File: src/rtl/pwm_pulse_decoder_pkg.sv
// Shared PWM position mapping and decoder FSM encodings.
// The servo generator uses the same BASE/STEP/POS_MAX defaults.
package pwm_pulse_decoder_pkg;

    localparam logic [1:0] ST_IDLE = 2'd0;
    localparam logic [1:0] ST_HIGH = 2'd1;
    localparam logic [1:0] ST_LOW  = 2'd2;

    localparam int unsigned PWM_BASE       = 50000;
    localparam int unsigned PWM_STEP       = 5000;
    localparam int unsigned PWM_POS_MAX    = 10;
    localparam int unsigned PWM_PERIOD_MAX = 1100000;

    function automatic logic [3:0] sat_inc(
        input logic [3:0] v,
        input logic [3:0] lim
    );
        return (v >= lim) ? v : v + 4'd1;
    endfunction

endpackage

File: src/rtl/pwm_pulse_decoder_if.sv
// Decoded PWM measurement bundle.
// The decoder drives it; control/display logic consumes it.
interface pwm_pulse_decoder_if #(
    parameter int CW = 20
);
    logic [3:0]    pos;
    logic [CW-1:0] width;
    logic [CW-1:0] period;
    logic          valid;
    logic          err_range;
    logic          err_timeout;

    modport master (
        output pos, width, period,
        output valid, err_range, err_timeout
    );

    modport slave (
        input pos, width, period,
        input valid, err_range, err_timeout
    );
endinterface

File: src/rtl/pwm_edge_sync.sv
// Two-flop synchroniser for the PWM pin plus an edge-detect flop.
module pwm_edge_sync (
    input  logic clk,
    input  logic reset,
    input  logic d,
    output logic level,
    output logic rise,
    output logic fall
);
    logic s1, s2, s3;

    always_ff @(posedge clk) begin
        if (reset) begin
            s1 <= 1'b0;
            s2 <= 1'b0;
            s3 <= 1'b0;
        end else begin
            s1 <= d;
            s2 <= s1;
            s3 <= s2;
        end
    end

    assign level = s2;
    assign rise  = s2 & ~s3;
    assign fall  = ~s2 & s3;
endmodule

File: src/rtl/pwm_pulse_decoder.sv
// Measures PWM high time and period and maps high time to a
// position code without a divider.
module pwm_pulse_decoder
    import pwm_pulse_decoder_pkg::*;
#(
    parameter int          CW         = 20,
    parameter int unsigned BASE       = PWM_BASE,
    parameter int unsigned STEP       = PWM_STEP,
    parameter int unsigned POS_MAX    = PWM_POS_MAX,
    parameter int unsigned PERIOD_MAX = PWM_PERIOD_MAX
) (
    input  logic clk,
    input  logic reset,
    input  logic pwm_in,
    pwm_pulse_decoder_if.master res
);
    // Clamp the timeout so the counters can never wrap.
    localparam longint unsigned CFULL = (64'd1 << CW) - 64'd1;
    localparam logic [CW-1:0] PMAX =
        CW'((longint'(PERIOD_MAX) > CFULL) ? CFULL
                                           : longint'(PERIOD_MAX));
    localparam logic [CW-1:0] BASE_C  = CW'(BASE);
    localparam logic [CW-1:0] STEP_M1 = CW'(STEP - 1);
    localparam logic [CW-1:0] ONE     = CW'(1);
    localparam logic [3:0]    PMX     = 4'(POS_MAX);
    localparam logic [3:0]    POVER   = 4'(POS_MAX + 1);

    logic          level, rise, fall;
    logic [1:0]    state;
    logic [CW-1:0] hcnt, pcnt, scnt;
    logic [CW-1:0] hcnt_nxt;
    logic [3:0]    acc;
    logic          ge_base;

    logic [3:0]    pos_q;
    logic [CW-1:0] width_q, period_q;
    logic          valid_q, err_range_q, err_to_q;

    pwm_edge_sync u_sync (
        .clk   (clk),
        .reset (reset),
        .d     (pwm_in),
        .level (level),
        .rise  (rise),
        .fall  (fall)
    );

    assign hcnt_nxt = hcnt + ONE;

    always_ff @(posedge clk) begin
        if (reset) begin
            state       <= ST_IDLE;
            hcnt        <= '0;
            pcnt        <= '0;
            scnt        <= '0;
            acc         <= '0;
            ge_base     <= 1'b0;
            pos_q       <= '0;
            width_q     <= '0;
            period_q    <= '0;
            valid_q     <= 1'b0;
            err_range_q <= 1'b0;
            err_to_q    <= 1'b0;
        end else begin
            valid_q <= 1'b0;
            unique case (state)
                ST_IDLE: begin
                    if (rise) begin
                        hcnt    <= ONE;
                        pcnt    <= ONE;
                        scnt    <= '0;
                        acc     <= '0;
                        ge_base <= (BASE_C <= ONE);
                        state   <= ST_HIGH;
                    end
                end
                ST_HIGH, ST_LOW: begin
                    if (rise) begin
                        width_q     <= hcnt;
                        period_q    <= pcnt;
                        valid_q     <= 1'b1;
                        err_to_q    <= 1'b0;
                        err_range_q <= ~ge_base | (acc > PMX);
                        pos_q       <= ~ge_base ? 4'd0
                                     : (acc > PMX) ? PMX : acc;
                        hcnt        <= ONE;
                        pcnt        <= ONE;
                        scnt        <= '0;
                        acc         <= '0;
                        ge_base     <= (BASE_C <= ONE);
                        state       <= ST_HIGH;
                    end else if (pcnt >= PMAX) begin
                        err_to_q <= 1'b1;
                        state    <= ST_IDLE;
                    end else begin
                        pcnt <= pcnt + ONE;
                        if (state == ST_HIGH && level) begin
                            hcnt <= hcnt_nxt;
                            // acc advances once every STEP cycles past BASE
                            if (hcnt_nxt == BASE_C) begin
                                ge_base <= 1'b1;
                                scnt    <= '0;
                                acc     <= '0;
                            end else if (ge_base) begin
                                if (scnt == STEP_M1) begin
                                    scnt <= '0;
                                    acc  <= sat_inc(acc, POVER);
                                end else begin
                                    scnt <= scnt + ONE;
                                end
                            end
                        end
                        if (state == ST_HIGH && fall)
                            state <= ST_LOW;
                    end
                end
                default: state <= ST_IDLE;
            endcase
        end
    end

    assign res.pos         = pos_q;
    assign res.width       = width_q;
    assign res.period      = period_q;
    assign res.valid       = valid_q;
    assign res.err_range   = err_range_q;
    assign res.err_timeout = err_to_q;
endmodule
File: src/flat_wrapper.sv
// flat-port wrapper written by rule: the top's interface ports become plain ports
module pwm_pulse_decoder_flat import pwm_pulse_decoder_pkg::*;
#(
    parameter int          CW         = 20,
    parameter int unsigned BASE       = PWM_BASE,
    parameter int unsigned STEP       = PWM_STEP,
    parameter int unsigned POS_MAX    = PWM_POS_MAX,
    parameter int unsigned PERIOD_MAX = PWM_PERIOD_MAX
)
  (clk, reset, pwm_in, res_pos, res_width, res_period, res_valid, res_err_range, res_err_timeout);
  pwm_pulse_decoder_if #(.CW(CW)) res_i ();
  input  logic clk;
  input  logic reset;
  input  logic pwm_in;
  output wire logic [$bits(res_i.pos)-1:0] res_pos;
  output wire logic [$bits(res_i.width)-1:0] res_width;
  output wire logic [$bits(res_i.period)-1:0] res_period;
  output wire logic [$bits(res_i.valid)-1:0] res_valid;
  output wire logic [$bits(res_i.err_range)-1:0] res_err_range;
  output wire logic [$bits(res_i.err_timeout)-1:0] res_err_timeout;
  assign res_pos = res_i.pos;
  assign res_width = res_i.width;
  assign res_period = res_i.period;
  assign res_valid = res_i.valid;
  assign res_err_range = res_i.err_range;
  assign res_err_timeout = res_i.err_timeout;
  pwm_pulse_decoder #(.CW(CW), .BASE(BASE), .STEP(STEP), .POS_MAX(POS_MAX), .PERIOD_MAX(PERIOD_MAX)) u_core (.clk(clk), .reset(reset), .pwm_in(pwm_in), .res(res_i));
endmodule
File: config.mk
export PLATFORM = ihp-sg13g2
export DESIGN_NAME = pwm_pulse_decoder_flat
export DESIGN_NICKNAME = d
export VERILOG_FILES = /design/src/rtl/pwm_pulse_decoder_pkg.sv /design/src/rtl/pwm_pulse_decoder_if.sv /design/src/rtl/pwm_edge_sync.sv /design/src/rtl/pwm_pulse_decoder.sv /design/src/flat_wrapper.sv
export SDC_FILE = /design/constraint.sdc
export NUM_CORES = 1
export LEC_CHECK = 0
export BUFFER_PORTS_ARGS = -buffer_cell sg13g2_buf_4
export CAP_MARGIN = 20
export CORE_MARGIN = 17
export CORE_UTILIZATION = 55
export CTS_BUF_LIST = sg13g2_buf_16
export DETAILED_ROUTE_END_ITERATION = 8
export PLACE_DENSITY_LB_ADDON = 0.2
export SLEW_MARGIN = 20
export SYNTH_ARGS = -nofsm -noshare
export SYNTH_HDL_FRONTEND = slang
export SYNTH_SLANG_ARGS = --single-unit
File: constraint.sdc
create_clock -name clk -period 1.9 [get_ports clk]
set_input_delay 0.38 -clock clk [delete_from_list [all_inputs] [get_ports clk]]
set_output_delay 0.38 -clock clk [all_outputs]
set_load 0.01 [all_outputs]
* After elaboration in Yosys (flattened, before gate mapping)
Index checks and enable logic that the tools add are counted.
** Storage, ports and cells
- Register bits :: 117
- Input bits :: 3
- Output and inout port bits :: 47
- Word-level logic and storage cells :: 97
** Cells by class
- Add/sub/neg operators :: 4
- Magnitude comparators :: 3
- Equal/unequal tests :: 12
- Multiplexer cells :: 41
- Bitwise gates (word level) :: 7
- Reductions and logical operators :: 15
** Operator list (number)
- $mux 20 :: 13
- $pmux 20 s2 :: 3
- $add 20x1->20 const B :: 3
- $mux 4 :: 10
- $eq 20x13->1 const B :: 1
- $eq 20x16->1 const B :: 1
- $ge 20x20->1 const B :: 1
- $ne 4x1->1 const B :: 3
- $reduce_and 5->1 :: 2
- $mux 1 :: 8
- $mux 2 :: 4
- $pmux 4 s2 :: 1
- $reduce_and 7->1 :: 1
- $ne 3x1->1 const B :: 2
- $reduce_and 2->1 :: 3
- $add 4x1->4 const B :: 1
- $ge 4x4->1 const B :: 1
- $gt 4x4->1 const B :: 1
- $ne 4x2->1 const B :: 1
- $not 1->1 :: 4
- $pmux 2 s2 :: 1
- $reduce_and 4->1 :: 1
- $reduce_bool 2->1 :: 2
- $reduce_or 2->1 :: 2
- 10 further kinds :: 12

* Depth between registers and ports, before layout
Gate-level depths: netlist (run 1).
- Depth after elaboration :: 9
- Gate-level depth with buffers :: 9
- Gate-level depth less buffers :: 6

* By module
A second synthesis (run 1) with hierarchy kept.
** Unflattened totals
- Cell total of the unflattened synthesis :: 660
- Area total of the unflattened synthesis :: 10931.9 um2
** By module, submodules not included
- pwm_pulse_decoder :: times used 1, cells an instance 651, area an instance 10721.4 um2, sequential area each 5584.7 um2
- pwm_edge_sync :: times used 1, cells an instance 9, area an instance 210.5 um2, sequential area each 147.0 um2

* Least setup slack after synthesis (run 1)
OpenSTA, ideal clock, no wires.
- Path type :: register -> register
- From :: reg u_core.hcnt[1]
- To :: reg u_core.scnt[10]
- Library setup time :: 119 ps
- Arrival time :: 1485 ps
- Required time :: 1781 ps
- Slack :: 296 ps
- Cell stages (with the launch flop) :: 10
- Buffers on the path :: 3
- Clock period less this slack :: 1604 ps
- Cells stage by stage :: dfrbpq_1 buf_8 nand4_1 buf_4 nor4_1 mux2_1 o21ai_1 buf_1 a22oi_1 a21o_1
** On the way
- Cells in the longest elaborated chain, start to end :: 7
- Elaborated cells between the ends (all ways) :: 9
- Those cells by class :: add/sub (1); eq/ne (2); mux (5); reduce/logical (1)
** RTL lines
- start: declaration :: line pwm_pulse_decoder.sv:30 : logic [CW-1:0] hcnt, pcnt, scnt;
- start signal: assignment :: line pwm_pulse_decoder.sv:98 : hcnt <= hcnt_nxt;
- $add 20x1->20 * :: line pwm_pulse_decoder.sv:48 : assign hcnt_nxt = hcnt + ONE;
- $eq 20x16->1 * :: line pwm_pulse_decoder.sv:100 : if (hcnt_nxt == BASE_C) begin
- $mux 20 :: line pwm_pulse_decoder.sv:100
- $mux 20 :: line pwm_pulse_decoder.sv:97 : if (state == ST_HIGH && level) begin
- $mux 20 :: line pwm_pulse_decoder.sv:92 : end else if (pcnt >= PMAX) begin
- $mux 20 :: line pwm_pulse_decoder.sv:78 : if (rise) begin
- $pmux 20 s2 :: line pwm_pulse_decoder.sv:66 : unique case (state)
- end signal: assignment :: line pwm_pulse_decoder.sv:109 : scnt <= scnt + ONE;
- end: declaration :: line pwm_pulse_decoder.sv:30
Mark *: on every way between the ends. The rest lies on a longest branch, timed or not. The select of a mux whose other input is x is not followed.
A chain may end at the register's enable or synchronous reset.

* Worst setup path in the final report (run 1)
- From :: reg u_core.pcnt[9]
- To :: reg u_core.scnt[10]
** On the way
- Cells in the longest elaborated chain, start to end :: 3
** RTL lines
- start: declaration :: line pwm_pulse_decoder.sv:30
- start signal: assignment :: line pwm_pulse_decoder.sv:96 : pcnt <= pcnt + ONE;
- $ge 20x20->1 :: line pwm_pulse_decoder.sv:92
- $ne 3x2->1 (no line)
- $reduce_and 5->1 (no line)
Every way passes these cells.

==> results.cfg, run 1 <==
[finish]
drive_gt1_frac = 0.104
layout_commonest_cell = nand2_1
area_growth_pct = 31.1
antenna_cells = 0
nets = 1042
fillerInstances = 911
final_cell_mix = nand2_1, dfrbpq_1, tiehi

[drt]
routed_wl_um = 25100
drt-initial-drc-count = 356
drc = 0
wire_per_inst_um = 23.9
via_count = 6556
antenna_left = 0
vias_per_cell = 6.26
first_pass_iters = 5

[cts]
cts_tree = built
cts_made_buffers = 49
insertion_delay_ns = 0.29
clockBufferDepth = 3
hold_buffers = 0
cts_sinks = 117
cts.clk_slew.worst_paths_ns = 0.02
htree_levels = 5
clockRootBuffer = buf_16

[min_path]
hold_class = in -> reg

[setup_path]
worstPathCellList = nand3_1 -> nor4_2 -> a21o_2 -> buf_1 -> buf_1 -> or4_1 -> a22oi_1 -> a21o_1
cp_data_arrival_time_ns = 1.94
cpMaxStageDelayCell = nor4_2
required_ns = 2.06
crit_top_cell = buf_1
worst_path_largest_cell_delay_ns = 0.29
crit_type = reg -> reg
crit_path_end_kind = flip-flop
start_kind = flip-flop
cp_max_fo = 8

[place]
post-place-ws_ns = 0.122
hpwlAfterDp_um = 17800
place_congestion = 0.480
io_buffers = 49

[global_route]
gr-usage-metal3 = 0.156
antenna_found_initial = 0
grt_first_pass_wirelength_um = 40700
grt_max_degree = 17
grtUsageTotal = 0.102
grt.busiest_layer = Metal2
grtUsagemetal4 = 0.000670
grt_pass1_vias = 6436
gr-total-overflow = 0
grt_util_metal2 = 0.266

[timing]
rsz0062_at_grt = false
worstMarginPinSlew_ns = 0.382
min_period_ns = 1.78
slew_violations = 0
max_freq_mhz = 563
layout_setup_ws_ns = 0.122
hold_viol = 0
setup_viol = 0
relSlewSlack = 0.848
tns_ns = 0
skew_ns = 0.00926
fanout_violations = 1
holdWs_ns = 0.249
period_share = 0.936

[synthesis]
seq_area_frac_synth = 0.470
synth_seq_cells = 117
synth_area_per_cell_um2 = 15.0
yosys_warnings = 1
post_synth_num_cell_types = 34
synthCells = 811
synth_ff_type = dfrbpq_1
netlist_area_mm2 = 0.0122

[floorplan]
start_util = 0.572
nWellTaps = 0
die_w_um = 183
die_h_um = 183
io_pins = 50
rows = 38
core-area_mm2 = 0.0213
die_area_mm2 = 0.0334

[pwr]
power_density_mw_per_mm2 = 534
power_mw = 8.53
ir_worst_vdd_mv = 6.12
leakage_nw = 455

[job]
max-cap-violations = 0

[status]
violations = max-fanout violations
status = complete, but fails checks
==> layout make-up <==
class / count / area, um2 / area share
clock buffers: 49 / 2220 / 0.139
clock inverters: 11 / 59.9 / 0.00375
inverters: 31 / 169 / 0.0106
multi-input cells: 577 / 5510 / 0.345
flip-flops and latches: 117 / 5730 / 0.359
tie cells: 117 / 849 / 0.0532
repair buffers: 146 / 1430 / 0.0893
==> registers in the layout, summed over array words and instances, names as in the netlist <==
register	flops
u_core.res.pos	4
u_core.res.period	20
u_core.res.err_timeout	1
u_core.hcnt	20
u_core.res.err_range	1
u_core.ge_base	1
u_core.res.width	20
u_core.acc	4
u_core.state	2
u_core.scnt	20
u_core.res.valid	1
u_core.u_sync.level	1
u_core.u_sync.s1	1
u_core.pcnt	20
u_core.u_sync.s3	1
==> worst paths after layout <==
path | cells after the start | slack, ns | end | startpoint
worst min register to register | 1 | 0.26 | u_core.u_sync.level | u_core.u_sync.s1
worst min-delay path | 2 | 0.25 | u_core.u_sync.s1 | pwm_in
worst max register to register | 8 | 0.12 | u_core.scnt[10] | u_core.pcnt[9]
worst max-delay path | 8 | 0.12 | u_core.scnt[10] | u_core.pcnt[9]
==> cells by family (layout without fill, tap and decap cells) <==
group	after synthesis	count (layout)	share of synthesized area
muxes	3	3	0.00447
other	1	117	0.000596
DFF	117	117	0.470
and+or+nand+nor	362	362	0.276
xor gates and xnor gates	3	3	0.00357
buffers and inverters	116	237	0.0768
AOI/OAI and AO/OA	209	209	0.168
==> what timing repair did <==
action	CTS	global route
setup buffers	0	4
gates resized for setup	0	1
setup endpoints to repair	0	17
==> worst max-delay path, delay by kind of cell (launching register included) <==
| family | cells | cell delay [ns] |
|---|---|---|
| AND/OR/NAND/NOR | 3 | 0.62 |
| AO/OA/AOI/OAI | 3 | 0.46 |
| buffers and inverters | 2 | 0.33 |
| flip-flops | 1 | 0.25 |
==> where the power goes <==
part           total, mW  switching [mW]  internal (mW)
Clock               4.96            1.22           3.74
Combinational      0.206           0.154         0.0515
Sequential          3.36         0.00799           3.35
==> metal layers <==
| metal | vias up | share of wire | wire, um |
|---|---|---|---|
| Metal3 | 236 | 0.44 | 10900 |
| Metal1 | 3296 | - | - |
| Metal5 | - | 0.0012 | 29 |
| Metal2 | 3018 | 0.52 | 13100 |
| Metal4 | 6 | 0.041 | 1030 |
==> Yosys cell counts (all sizes together), types with 2 or more instances <==
cell,count,area (um2)
nand3b,14,178
a22oi,28,304
nor4,14,196
nand2,123,896
inv,31,169
or4,15,218
and2,17,154
o21ai,48,435
a21o,20,254
dfrbpq,117,5730
xor2,2,29.0
and3,3,38.1
mux2,3,54.4
buf,85,767
nand4,44,479
nor2,42,308
nor2b,17,154
a221oi,6,87.1
and4,7,102
nor3,17,161
or2,3,27.2
a21oi,107,971
nand2b,7,63.5
or3,8,102
nand3,31,281
==> through the flow <==
step,utilization,cells,cell area [um2]
after CTS,0.748,1044,15900
after global routing,0.750,1048,16000
after global placement,0.641,984,13700
final,0.750,1048,16000
after detailed placement,0.641,984,13700
after floorplan,-,927,13000
Power figures use the tool's default switching activity.
==> run 2, diff against run 1 <==
CORE_ASPECT_RATIO = 0.9   (was default)
CTS_BUF_LIST = sg13g2_buf_8   (was sg13g2_buf_16)
==> run 2 against run 1 <==
The run still ends with max-fanout violations unresolved. Clock power decreased by 44%. Global-route usage decreased by 0.20 points. Setup slack improved by 0.051 ns. Utilization decreased by 4.7 points. Sequential cell count unchanged. Routed wire length decreased by 1.5%. Clock-buffer cell count unchanged. Die area about the same. Sequential share of layout area increased by 2.4 points. Register-to-register slack improved by 0.05 ns. Clock skew increased by 0.0044 ns. Largest power group is now sequential cells.
==> results.cfg, run 2 (same netlist as run 1, synthesis figures left out) <==
[finish]
drive_gt1_frac = 0.119
nets = 1040
layout_commonest_cell = nand2_1
antenna_cells = 0
area_growth_pct = 22.7
final_cell_mix = nand2_1, dfrbpq_1, tiehi
fillerInstances = 1015
final_cell_area_mm2 = 0.0150

[pwr]
power_density_mw_per_mm2 = 425
ir_worst_vdd_mv = 6.76
leakage_nw = 478

[cts]
hold_buffers = 0
htree_levels = 5
insertion_delay_ns = 0.31
cts_made_buffers = 49
cts.clk_slew.worst_paths_ns = 0.02
cts_tree = built
clockBufferDepth = 3
cts_sinks = 117
clockRootBuffer = buf_8

[timing]
hold_viol = 0
setup_viol = 0
min_period_ns = 1.73
relSlewSlack = 0.844
fanout_violations = 1
period_share = 0.909
worstMarginPinSlew_ns = 0.391
slew_violations = 0
max_freq_mhz = 579
tns_ns = 0
rsz0062_at_grt = false
skew_ns = 0.0137

[setup_path]
critical_path.reg2reg.startpoint = u_core.hcnt[6]
start_kind = flip-flop
crit_type = reg -> reg
required_ns = 2.05
rr_worst_depth = 8
cp_data_arrival_time_ns = 1.87
cp_max_fo = 7
startpoint = u_core.hcnt[6]
crit_path_end_kind = flip-flop

[drt]
via_count = 6490
drt-metal2-wl_um = 12700
metal4WireLength_um = 1250
first_pass_iters = 4
wire_per_inst_um = 23.6
drc = 0
vias_per_cell = 6.20
drt-initial-drc-count = 369
top_layer = Metal5
antenna_left = 0
routed_wl_um = 24700
route.metal3.wl_um = 10800

[min_path]
whs_path_depth = 2
hold_class = in -> reg
min_from = pwm_in

[floorplan]
die_area_mm2 = 0.0334
nWellTaps = 0
core-area_mm2 = 0.0213
rows = 36
die_w_um = 191
start_util = 0.572
die_h_um = 175
io_pins = 50

[place]
hpwlAfterDp_um = 18100
placed_cell_area_mm2 = 0.0137
io_buffers = 49
place_congestion = 0.468

[job]
max-cap-violations = 0

[global_route]
grt_pass1_vias = 6390
grtUsageTotal = 0.100
grt_max_degree = 17
gr-total-overflow = 0
grt_first_pass_wirelength_um = 40400
antenna_found_initial = 0

[status]
violations = max-fanout violations
status = complete, but fails checks
## run 2: changes by cell type in the layout (fill, tap and decap cells not counted), sizes merged
cell	previous run	this run
buf	195	193
## run 2: cell type report
type,count,area [um2],area share
sequential,117,5730,0.383
inverter,31,169,0.0113
clock inverter,11,59.9,0.00400
tie,117,849,0.0568
timing repair buffer,144,1470,0.0983
multi-input combinational,577,5520,0.369
clock buffer,49,1160,0.0773
## run 2: routing by layer
layer / vias up / GRT usage
Metal5: - / 0
Metal4: 2 / 0
Metal3: 254 / 0.154
Metal2: 2936 / 0.259
Metal1: 3298 / -
## run 2: critical path, cell delays in order, from the launching register on
cell and delay, ns:
dfrbpq_1 0.26, nand3_1 0.19, nor4_2 0.19, buf_2 0.16
mux2_1 0.19, nand4_1 0.06, buf_1 0.18, nand2_2 0.17
a221oi_1 0.17
## run 2: metrics by stage
stage | util | power, mW | hold slack, ns | std cells | setup slack [ns]
floorplan | - | 3.52 | 0.246 | 927 | 0.296
global placement | 0.641 | 3.57 | 0.248 | 979 | 0.235
detailed placement | 0.641 | 3.58 | 0.249 | 979 | 0.155
CTS | 0.698 | 6.35 | 0.214 | 1039 | 0.129
global route | 0.702 | 6.53 | 0.203 | 1046 | 0.0194
finish | 0.702 | 6.35 | 0.233 | 1046 | 0.173
## run 2: final timing paths
path	to	slack, ns
setup / recovery	u_core.scnt[7]	0.17
hold / removal	u_core.u_sync.s1	0.23
setup reg to reg	u_core.scnt[7]	0.17
hold reg to reg	u_core.u_sync.level	0.26
## run 2: power breakdown
part | internal [mW] | switching (mW) | total (mW)
Sequential | 3.35 | 0.00729 | 3.36
Combinational | 0.0545 | 0.152 | 0.207
Clock | 1.90 | 0.886 | 2.78
## run 2: repair_timing
item	CTS	global route
setup buffers	0	7
resized for setup	0	3
setup endpoints to repair	0	22
endpoints found under the hold margin	0	0
==> run 3, diff against run 2 <==
BUFFER_PORTS_ARGS = default   (was -buffer_cell sg13g2_buf_4)
DONT_BUFFER_PORTS = 1   (was default)
==> run 3 against run 2 <==
The run still ends with max-fanout violations unresolved. Largest power group unchanged. Sequential power about the same. Maximum frequency down 0.62%. Die area did not move. Global-route usage decreased by 0.36 points. Routed wire length fell by 4.5%. Power down 0.66%. Hold slack worse by 0.10 ns. Cell count fell by 7.0%. Sequential share of layout area up 2.6 points. Clock skew down 0.0024 ns. Combinational power decreased by 19%. Via count decreased by 5.1%.
==> results.cfg, run 3 (same netlist as run 1, synthesis figures left out) <==
[job]
max-cap-violations = 0

[setup_path]
required_ns = 2.09
reg2reg_slack_ns = 0.16
cp-endpoint = u_core.scnt[19]
start_kind = flip-flop
worstPathCellList = nand4_1 -> nor4_1 -> buf_1 -> mux2_1 -> o21ai_1 -> buf_1 -> a22oi_1 -> a21o_1
r2r_end = u_core.scnt[19]
crit_top_cell = buf_1
worst_path_largest_cell_delay_ns = 0.25
cp_max_fo = 8
cpMaxStageDelayCell = nand4_1
startpoint = u_core.hcnt[3]
crit_path_end_kind = flip-flop
cp_data_arrival_time_ns = 1.93
rr_worst_depth = 8
crit_type = reg -> reg
critical_path.reg2reg.startpoint = u_core.hcnt[3]

[timing]
tns_ns = 0
slew_violations = 0
holdWs_ns = 0.130
layout_setup_ws_ns = 0.162
hold_viol = 0
fanout_violations = 1
max_freq_mhz = 576
min_period_ns = 1.74
setup_viol = 0
worstMarginPinSlew_ns = 0.486
relSlewSlack = 0.806
skew_ns = 0.0113
period_share = 0.914
rsz0062_at_grt = false

[drt]
wire_per_inst_um = 24.2
routed_wl_um = 23600
first_pass_iters = 5
antenna_left = 0
drc = 0
vias_per_cell = 6.33
via_count = 6159
drt-initial-drc-count = 381

[floorplan]
rows = 36
nWellTaps = 0
start_util = 0.572
die_h_um = 175
core-area_mm2 = 0.0213
die_area_mm2 = 0.0334
die_w_um = 191
io_pins = 50

[global_route]
grtUsagemetal4 = 0.00397
grtUsageTotal = 0.0968
gr-usage-metal3 = 0.150
grt.busiest_layer = Metal2
gr-total-overflow = 0
grt_max_degree = 118
antenna_found_initial = 0
grt_pass1_vias = 5950
grt_first_pass_wirelength_um = 38500
grt_util_metal2 = 0.244

[cts]
cts.clk_slew.worst_paths_ns = 0.02
cts_made_buffers = 49
cts_tree = built
clockRootBuffer = buf_8
insertion_delay_ns = 0.31
clockBufferDepth = 3
htree_levels = 5
cts_sinks = 117

[finish]
final_cell_mix = nand2_1, dfrbpq_1, tiehi
nets = 967
antenna_cells = 0
regArea_mm2 = 0.00573
multi_input_area_mm2 = 0.00551
fin_cells = 973
area_growth_pct = 14.9
final_util = 0.657
drive_gt1_frac = 0.0637
final_cell_area_mm2 = 0.0140
fillerInstances = 1075
layout_commonest_cell = nand2_1

[place]
hpwlAfterDp_um = 16800
post-place-ws_ns = 0.129
io_buffers = 0
place_congestion = 0.461
place_inst = 910
placed_cell_area_mm2 = 0.0128

[pwr]
leakage_nw = 520
power_density_mw_per_mm2 = 451
power_mw = 6.31
ir_worst_vdd_mv = 7.94

[min_path]
whs_path_depth = 1
hold_class = in -> reg

[status]
violations = max-fanout violations
status = complete, but fails checks
[run 3: timing repair]
item / in CTS / in global routing
setup endpoints to repair: 0 / 26
hold buffers: 0 / 0
gates resized for setup: 0 / 2
setup buffers: 0 / 3
[run 3: worst min-delay path by stage]
stage | start | end | slack, ns
after global placement | u_core.u_sync.s1 | u_core.u_sync.level | 0.25
final | reset | u_core.u_sync.s1 | 0.13
after floorplan | u_core.u_sync.s1 | u_core.u_sync.level | 0.25
after CTS | pwm_in | u_core.u_sync.s1 | 0.15
after detailed placement | u_core.u_sync.s1 | u_core.u_sync.level | 0.25
after global routing | reset | u_core.res.pos[1] | 0.13
[run 3: cell type report]
type	instances	share of cell area
Timing Repair Buffer	71	0.0375
Tie cell	117	0.0607
Clock buffer	49	0.0826
Inverter	31	0.0121
Sequential cell	117	0.409
Multi-Input combinational cell	577	0.394
Clock inverter	11	0.00428
[run 3: per-layer routing]
metal	up-vias	wire length [um]
Metal1	3157	-
Metal2	2761	12000
Metal3	230	10300
Metal4	11	1270
Metal5	-	30
[run 3: report_power, final]
part | internal [mW] | switching [mW]
clock network | 1.90 | 0.884
registers | 3.35 | 0.00657
logic | 0.0410 | 0.127
total | 5.29 | 1.02
[run 3: worst max-delay path, delay by kind of cell, from the launching register on]
family / cells / cell delay, ns
AND/OR/NAND/NOR: 2 / 0.42
AO/OA/AOI/OAI: 3 / 0.38
buffers and inverters: 2 / 0.40
multiplexers: 1 / 0.23
flip-flops: 1 / 0.18
